===== src/rtl/fetch_stage.sv =====
// Instruction-fetch stage: owns the PC, issues one-outstanding reads to instruction memory,
// and holds the returned instruction and its PC in a single output slot for IF/ID.
module fetch_stage #(
   parameter logic [63:0] RESET_PC = 64'h0000_0000_0000_0000
) (
   input  logic        clk,
   input  logic        reset,
   output logic        imem_req,
   output logic [63:0] imem_addr,
   input  logic        imem_ready,
   input  logic        imem_rvalid,
   input  logic [31:0] imem_rdata,
   input  logic        id_stall,
   input  logic        redirect_valid,
   input  logic [63:0] redirect_pc,
   output logic [31:0] nextInstruc,
   output logic [63:0] nextPC,
   output logic        e_write,
   output logic        misalign_err,
   output logic [31:0] fetch_count
);

   typedef enum logic [1:0] {StReq, StWait, StDrop} state_e;

   state_e      state_q, state_d;
   logic [63:0] pc_q, pc_d;
   logic        out_valid_q, out_valid_d;
   logic [31:0] instr_q, instr_d;
   logic [63:0] slot_pc_q, slot_pc_d;
   logic        misalign_q, misalign_d;
   logic [31:0] count_q, count_d;
   logic        accept;

   always_comb begin
      state_d     = state_q;
      pc_d        = pc_q;
      out_valid_d = out_valid_q;
      instr_d     = instr_q;
      slot_pc_d   = slot_pc_q;
      misalign_d  = 1'b0;

      e_write  = out_valid_q & ~id_stall & ~redirect_valid;
      imem_req = (state_q == StReq) & (~out_valid_q | ~id_stall);
      accept   = imem_req & imem_ready;
      count_d  = count_q + 32'(e_write);

      if (e_write) begin
         out_valid_d = 1'b0;
      end

      unique case (state_q)
         StReq: begin
            if (accept) begin
               state_d = StWait;
            end
         end
         StWait: begin
            if (imem_rvalid) begin
               instr_d     = imem_rdata;
               slot_pc_d   = pc_q;
               out_valid_d = 1'b1;
               pc_d        = pc_q + 64'd4;
               state_d     = StReq;
            end
         end
         StDrop: begin
            if (imem_rvalid) begin
               state_d = StReq;
            end
         end
         default: state_d = StReq;
      endcase

      // A redirect flushes the slot and retargets the PC; any in-flight response becomes stale.
      if (redirect_valid) begin
         pc_d        = redirect_pc & ~64'h3;
         out_valid_d = 1'b0;
         instr_d     = instr_q;
         slot_pc_d   = slot_pc_q;
         misalign_d  = (redirect_pc[1:0] != 2'b00);
         unique case (state_q)
            StReq:   state_d = accept ? StDrop : StReq;
            StWait:  state_d = imem_rvalid ? StReq : StDrop;
            StDrop:  state_d = imem_rvalid ? StReq : StDrop;
            default: state_d = StReq;
         endcase
      end
   end

   always_ff @(posedge clk) begin
      if (reset) begin
         state_q     <= StReq;
         pc_q        <= RESET_PC;
         out_valid_q <= 1'b0;
         instr_q     <= 32'd0;
         slot_pc_q   <= 64'd0;
         misalign_q  <= 1'b0;
         count_q     <= 32'd0;
      end else begin
         state_q     <= state_d;
         pc_q        <= pc_d;
         out_valid_q <= out_valid_d;
         instr_q     <= instr_d;
         slot_pc_q   <= slot_pc_d;
         misalign_q  <= misalign_d;
         count_q     <= count_d;
      end
   end

   assign imem_addr    = pc_q;
   assign nextInstruc  = instr_q;
   assign nextPC       = slot_pc_q;
   assign misalign_err = misalign_q;
   assign fetch_count  = count_q;

endmodule


===== config.mk =====
export PLATFORM = ihp-sg13g2
export DESIGN_NAME = fetch_stage
export DESIGN_NICKNAME = d
export VERILOG_FILES = /design/src/rtl/fetch_stage.sv
export SDC_FILE = /design/constraint.sdc
export NUM_CORES = 1
export LEC_CHECK = 0
export ABC_AREA = 1
export BUFFER_PORTS_ARGS = -buffer_cell sg13g2_buf_1
export CORE_ASPECT_RATIO = 0.5
export CORE_MARGIN = 25
export CORE_UTILIZATION = 30
export CTS_CLUSTER_DIAMETER = 40
export DETAILED_ROUTE_END_ITERATION = 16
export GPL_TIMING_DRIVEN = 0
export REMOVE_ABC_BUFFERS = 1
export SLEW_MARGIN = 15
export SYNTH_ARGS = -nofsm -noshare
export SYNTH_HDL_FRONTEND = slang
export SYNTH_SLANG_ARGS = --single-unit

===== constraint.sdc =====
create_clock -name clk -period 6.5 [get_ports clk]
set_input_delay 0.325 -clock clk [delete_from_list [all_inputs] [get_ports clk]]
set_output_delay 0.325 -clock clk [all_outputs]
set_load 0.02 [all_outputs]

==> results by group, run 1 <==
Final layout
  • Final net count: ~1800
  • Ratio of cells with drive above 1 in the final layout: 3.84%
  • Ant diodes: 0
  • Post-route insts no fill: around 1700
  • Fin area: roughly 23000 µm²
  • Final core occ: slightly above 40%
  • Area Growth Syn to Fin: 34.4%

Synth
  • Synth top area cells: dfrbpq_1 (55%), a21oi_1 (7.6%), nor2_1 (5.3%)
  • Mapped Area: between 15000 and 20000 µm²
  • Cell with the most instances after synthesis: dfrbpq_1
  • Cells after synthesis: between 1000 and 1500
  • Synth unique cells: 30
  • Per-instance average area after synthesis: roughly 15 µm²
  • Dominant cell type by area after synthesis: dfrbpq_1
  • Register area share after synthesis: 54.7%
  • #FFs+latches synth: ~190
  • Yosys warns: 1
  • Synth top cells by count: dfrbpq_1 (192), inv_1 (155), a21oi_1 (144), nor2_1 (126), o21ai_1 (91)
  • Share of the synthesized area in the top cell type: 54.7%
  • Ys flop type: dfrbpq_1

Critical path
  • Worst path arrival time: approximately 3.6 ns
  • WP data required: between 6 and 7 ns
  • Crit-path cells: nand2_2 > nor3_2 > nand4_1 > nor3_2 > nand4_1 > nor3_2 > nand4_1 > nor3_2 > nand3_1 > nor3_2 > nand3_1 > nor3_2 > nand2b_1 > nor2b_1 > nor2b_1 > a21oi_1
  • Crit path max fanout: 7
  • Max stage delay on crit path: roughly 0.33 ns
  • Crit path max-delay cell type: nand4_1
  • Critical R2R Launch: imem_addr[2]
  • Crit path top cell by count: nor3_2
  • CP Capture Type: register
  • Worst Setup SP: imem_addr[2]
  • Register-to-Register Path Depth: 16
  • Startpoint Class: register
  • CP Class: reg -> reg

Global route
  • Grt total ovfl: 0
  • First-pass GRT wire length: between 60000 and 70000 µm
  • Initial antenna violation count: 0
  • Vias in the first global route: between 8000 and 9000
  • GRT Resource Usage Total: around 7.0%
  • Largest net degree at the start of global routing: 17

Drt
  • Routed wire length: between 40000 and 50000 µm
  • DRT Metal2 WL: between 30000 and 40000 µm
  • Metal3 wire length: 14000 µm
  • Via count: 9340
  • DR WL Metal4: approximately 2300 µm
  • DRC viols: 0
  • First DRT Iteration DRCs: 669
  • Drt wl/cell: 28.2 µm
  • ANT nets after route: 0
  • Drt pass-1 iters: 5
  • Vias per cell: about 5.5

CTS
  • Root buf cell: buf_16
  • Clock Latency Late Sink: ~0.29 ns
  • Hold buffer count at CTS: 0
  • CTS tree: built
  • CTS max path bufs: 3
  • CTS Buf Count: 49
  • Setup Buffers After CTS: 0
  • CTS H-tree lvls: 5
  • Clock transition at the registers of the reported paths: ~0.020 ns
  • PostCTS Resize Cnt: 0
  • Sink Count: between 150 and 200

Place
  • RePlAce Congestion: between 0.4 and 0.5
  • Pre-CTS WS: ~3.1 ns
  • Number of port buffers: 292
  • Area of placed instances: 20900 µm²
  • Dpl cells: approximately 1600
  • Hpwl dp: 38600 µm

Timing
  • Final Hold Fails: 0
  • FMAX: a little under 300 MHz
  • Clock Skew: 0.00492 ns
  • WHS: between 0.15 and 0.2 ns
  • Setup TNS: 0 ns
  • RSZ-0062 raised after global routing: false
  • Min Clock Period, post-route: 3.42 ns
  • Slack of the critical path: ~3.1 ns
  • Max Slew Vio Count: 0
  • Max-fanout violation count: 1
  • Least-Margin Pin Slew: between 0.3 and 0.4 ns
  • Slew margin rel.: a little under nine tenths
  • Final setup violation count: 0
  • Final Cycle Share: a little over half

Worst hold path
  • Worst hold path stage count: 3
  • Worst min path class: in -> reg
  • Min-delay src: imem_rdata[8]

Die
  • Tapcell count: 0
  • Total core area: approximately 56000 µm²
  • Die H: around 220 µm
  • Die X: slightly below 400 µm
  • Row cnt: 44
  • Io pins: just under 300
  • Starting Density: 30.6%
  • Die ar.: between 80000 and 90000 µm²

Run status
  • Failing checks: max-fanout violations
  • Status: finished, violations left

Pwr
  • Peak VDD IR: roughly 4.2 mV
  • Final total power: between 3 and 4 mW
  • PwrDens: roughly 140 nW/µm²
  • Static leakage: 2160 nW

Job
  • Max-cap viol count: 0
[state kept, by name, indices dropped and copies added (netlist names)]
name          flops
fetch_count      32
imem_addr        62
misalign_err      1
nextInstruc      32
nextPC           62
out_valid_q       1
state_q           2
[final cells by class]
cell class / count / area [µm²]
fillers: 3557 / 33100
flip-flops and latches: 192 / 9410
tie cells: 196 / 1420
inverters: 156 / 851
clock buffers: 49 / 2220
repair buffers: 392 / 2840
multi-input cells: 708 / 6360
[worst paths after layout]
path | end | slack, ns
max | imem_addr[53] | 3.08
min | nextInstruc[8] | 0.20
max reg2reg | imem_addr[53] | 3.08
min reg2reg | nextPC[27] | 0.28
[logic make-up (layout without fill, tap and decap cells)]
family,after synthesis,count (layout),synth area share (%)
compound gates,298,298,16.5
simple gates,406,406,20.1
xor+xnor,4,4,0.338
buf+inv,232,597,8.21
other cells,2,196,0.0844
flops,192,192,54.7
[critical path: cells and delay by family (launching register included)]
kind	cells	cell delay (ns)
AND/OR/NAND/NOR	15	2.99
flip-flops	1	0.24
AO/OA/AOI/OAI	1	0.06
[where the power goes]
part	switching [mW]	total, mW	internal (mW)
Sequential	0.0216	1.67	1.64
Clock	0.431	1.52	1.09
Combinational	0.110	0.160	0.0494
Total	0.563	3.35	2.79
[cells in the final DEF (no fill, tap or decap)]
cell type  count
nand4_1       16
nor2b_2        5
a21oi_1      144
xnor2_1        2
inv_1        155
buf_1        392
a21o_1         1
and2_1         4
tiehi        192
nand3_1       47
nand2_2        1
nor2_1       126
xor2_1         2
nand2_1       83
nor3_1        68
a22oi_1       55
inv_2          1
tielo          4
nor3_2         9
and3_1         4
nand3b_1       5
nor2b_1       25
buf_16        49
a221oi_1       7
nor4_1         6
o21ai_1       91
dfrbpq_1     192
nand2b_1       6
or2_1          1
[metal layers]
layer / up-vias / share of wire [%] / global-route usage (%)
Metal1: 4871 / - / -
Metal2: 4194 / 66 / 21.6
Metal3: 271 / 29 / 7.71
Metal4: 4 / 4.8 / 0.337
Metal5: - / 0.015 / 0
Power figures use the tool's default switching activity.
==> inputs of run 2 (changes only) <==
==> constraint.sdc (replaced) <==
create_clock -name clk -period 3.15 [get_ports clk]
set_input_delay 0.1575 -clock clk [delete_from_list [all_inputs] [get_ports clk]]
set_output_delay 0.1575 -clock clk [all_outputs]
set_load 0.02 [all_outputs]
==> run 2 against run 1 <==
  * The flow still finishes with violations (max-fanout violations)
  * Clock skew is 0.00082 ns higher
  * Critical path type unchanged
  * Global-route usage is essentially flat
  * Largest power group unchanged
  * Combinational power grew 110%
  * Power is 110% higher
  * Clock-buffer cell count unchanged
  * Sequential power increased by 110%
  * Worst setup slack got worse by 2.9 ns
  * Highest routed layer is now Metal4
  * Wire length increased by 0.71%
==> results by group, run 2 (synthesis gave the netlist of run 1 again) <==
CTS
  • Clock transition at the registers of the reported paths: 0.02 ns (about the same)
  • Clock Latency Late Sink: 0.29 ns (about the same)
  • CTS H-tree lvls: 5 (unchanged)
  • Root buf cell: buf_16 (unchanged)
  • CTS max path bufs: 3 (unchanged)
  • CTS tree: built (unchanged)
  • Sink Count: 192 (unchanged)
  • CTS Buf Count: 49 (unchanged)

Die
  • Die ar.: 85200 µm² (unchanged)
  • Tapcell count: 0 (unchanged)
  • Io pins: 297 (unchanged)
  • Row cnt: 44 (unchanged)
  • Starting Density: 30.6% (unchanged)
  • Die X: 389 µm (unchanged)
  • Die H: 219 µm (unchanged)
  • Total core area: 56200 µm² (unchanged)

Drt
  • First DRT Iteration DRCs: 692 (was 669)
  • ANT nets after route: 0 (unchanged)
  • Routed wire length: 48100 µm (was 47800 µm)
  • Vias per cell: 5.56 (was 5.52)
  • Drt pass-1 iters: 5 (unchanged)
  • DRT Metal2 WL: 31400 µm (about the same)
  • DR WL Metal4: 2580 µm (was 2300 µm)
  • Drt wl/cell: 28.2 µm (about the same)
  • Via count: 9495 (was 9340)
  • DRC viols: 0 (unchanged)
  • Metal3 wire length: 14100 µm (was 14000 µm)

Final layout
  • Commonest non-fill, non-tap cell in the layout: buf_1 (unchanged)
  • Ant diodes: 0 (unchanged)
  • Ratio of cells with drive above 1 in the final layout: 4.63% (was 3.84%)
  • Fillers: 3547 (was 3557)
  • FF/Latch Area: 9410 µm² (unchanged)
  • Final net count: 1812 (was 1797)
  • Most frequent cells in the layout: buf_1 (396), dfrbpq_1 (192), tiehi (192), inv_1 (155), a21oi_1 (144) (was buf_1 (392), dfrbpq_1 (192), tiehi (192), inv_1 (155), a21oi_1 (144))
  • Area Growth Syn to Fin: 35.7% (was 34.4%)
  • Multi-input gate area: 6400 µm² (was 6360 µm²)

Pwr
  • Switching share of power: 16.8% (about the same)
  • PwrDens: 296 nW/µm² (was 145 nW/µm²)
  • Sw Pwr: 1.16 mW (was 563 µW)
  • Final total power: 6.92 mW (was 3.35 mW)
  • Peak VDD IR: 8.51 mV (was 4.18 mV)
  • Comb power frac: 4.8% (about the same)
  • P_int: 5.75 mW (was 2.79 mW)
  • Register share of total power: 49.7% (about the same)
  • Clock power share: 45.5% (about the same)
  • Static leakage: 2150 nW (was 2160 nW)

Timing
  • Clock Skew: 0.00574 ns (was 0.00492 ns)
  • Min Clock Period, post-route: 2.97 ns (was 3.42 ns)
  • Final Cycle Share: 94.3% (was 52.6%)
  • Final setup violation count: 0 (unchanged)
  • Final Hold Fails: 0 (unchanged)
  • Slew margin rel.: 85.6% (was 85.2%)
  • FMAX: 337 MHz (was 293 MHz)
  • Setup TNS: 0 ns (unchanged)
  • Least-Margin Pin Slew: 0.361 ns (was 0.371 ns)
  • Max Slew Vio Count: 0 (unchanged)
  • Max-fanout violation count: 1 (unchanged)

Worst hold path
  • Worst min path class: in -> reg (unchanged)

Critical path
  • WP data required: 3.31 ns (was 6.66 ns)
  • CP Class: reg -> reg (unchanged)
  • CP Capture Type: register (unchanged)
  • Crit path max fanout: 7 (unchanged)
  • Startpoint Class: register (unchanged)
  • Worst path arrival time: 3.13 ns (was 3.57 ns)

Place
  • RePlAce Congestion: 0.437 (unchanged)
  • Hpwl dp: 38600 µm (unchanged)
  • Number of port buffers: 292 (unchanged)

Global route
  • Vias in the first global route: 8798 (was 8770)
  • Largest net degree at the start of global routing: 17 (unchanged)
  • Grt total ovfl: 0 (unchanged)
  • GRT Resource Usage Total: 7.07% (was 7.04%)
  • First-pass GRT wire length: 68100 µm (was 67900 µm)
  • Initial antenna violation count: 0 (unchanged)

Run status
  • Status: finished, violations left (unchanged)
  • Failing checks: max-fanout violations (unchanged)

Job
  • Max-cap viol count: 0 (unchanged)
run 2: cell types whose count changed in the layout (fill, tap and decap cells not counted), sizes merged:
| cell | change |
|---|---|
| dlygate4sd3 | +4 |
| buf | +11 |
run 2: final timing paths:
kind | from | cells after the start | slack (ns) | endpoint
setup reg to reg | imem_addr[2] | 21 | 0.18 | imem_addr[53]
hold / removal | imem_rdata[30] | 3 | 0.03 | nextInstruc[30]
hold reg to reg | nextPC[41] | 2 | 0.28 | nextPC[41]
setup / recovery | imem_addr[2] | 21 | 0.18 | imem_addr[53]
run 2: per-layer routing:
| layer | share of wire (%) | vias up | GRT usage (%) |
|---|---|---|---|
| Metal1 | - | 4910 | - |
| Metal2 | 65 | 4239 | 21.7 |
| Metal3 | 29 | 346 | 7.72 |
| Metal4 | 5.4 | 0 | 0.337 |
| Metal5 | 0 | - | 0 |
run 2: power by group through the flow:
stage          logic, mW  clock network, mW  registers, mW
2_1_floorplan      0.138                  0           3.49
3_3_place_gp       0.329                  0           3.46
3_5_place_dp       0.326                  0           3.46
4_1_cts            0.330               3.18           3.44
5_1_grt            0.369               3.27           3.45
6_report           0.333               3.15           3.44
run 2: cell type report:
| cell class | instances | share of cell area, % |
|---|---|---|
| Multi-Input combinational cell | 708 | 27.4 |
| Tie cell | 196 | 6.10 |
| Inverter | 156 | 3.65 |
| Clock buffer | 49 | 9.52 |
| Sequential cell | 192 | 40.3 |
| Timing Repair Buffer | 407 | 13.0 |
run 2: timing repair:
| item | in CTS | in global routing |
|---|---|---|
| gates resized for setup | 0 | 7 |
| hold buffers | 2 | 2 |
| setup buffers | 4 | 7 |
| setup endpoints to repair | 13 | 14 |
| pin swaps | 2 | 7 |
| hold endpoints to repair | 2 | 2 |
run 2: critical path, stage by stage (launching register included):
cell      delay (ns)
dfrbpq_1        0.24
nand2_2         0.11
nor3_2          0.14
nand4_1         0.13
buf_2           0.11
nor3_2          0.10
nand4_1         0.15
buf_2           0.12
nor3_2          0.18
nand4_1         0.16
buf_2           0.13
nor3_2          0.14
nand3_1         0.12
buf_4           0.10
nor3_2          0.16
nand3_1         0.20
nor3_2          0.15
buf_8           0.11
nand2b_1        0.09
nor2b_1         0.08
nor2b_1         0.05
a21oi_1         0.06
run 2: per-stage QoR:
stage	utilization, %	std cells	instance area [µm²]	setup slack [ns]	hold slack (ns)
after floorplan	-	1252	18000	-3.64	0.210
after global placement	35.9	1544	20200	-8.67	0.274
after detailed placement	37.2	1644	20900	-0.214	0.277
after CTS	41.2	1699	23200	0.0654	0.000457
after global routing	41.5	1708	23300	-0.0364	0.00219
final	41.5	1708	23300	0.178	0.0310
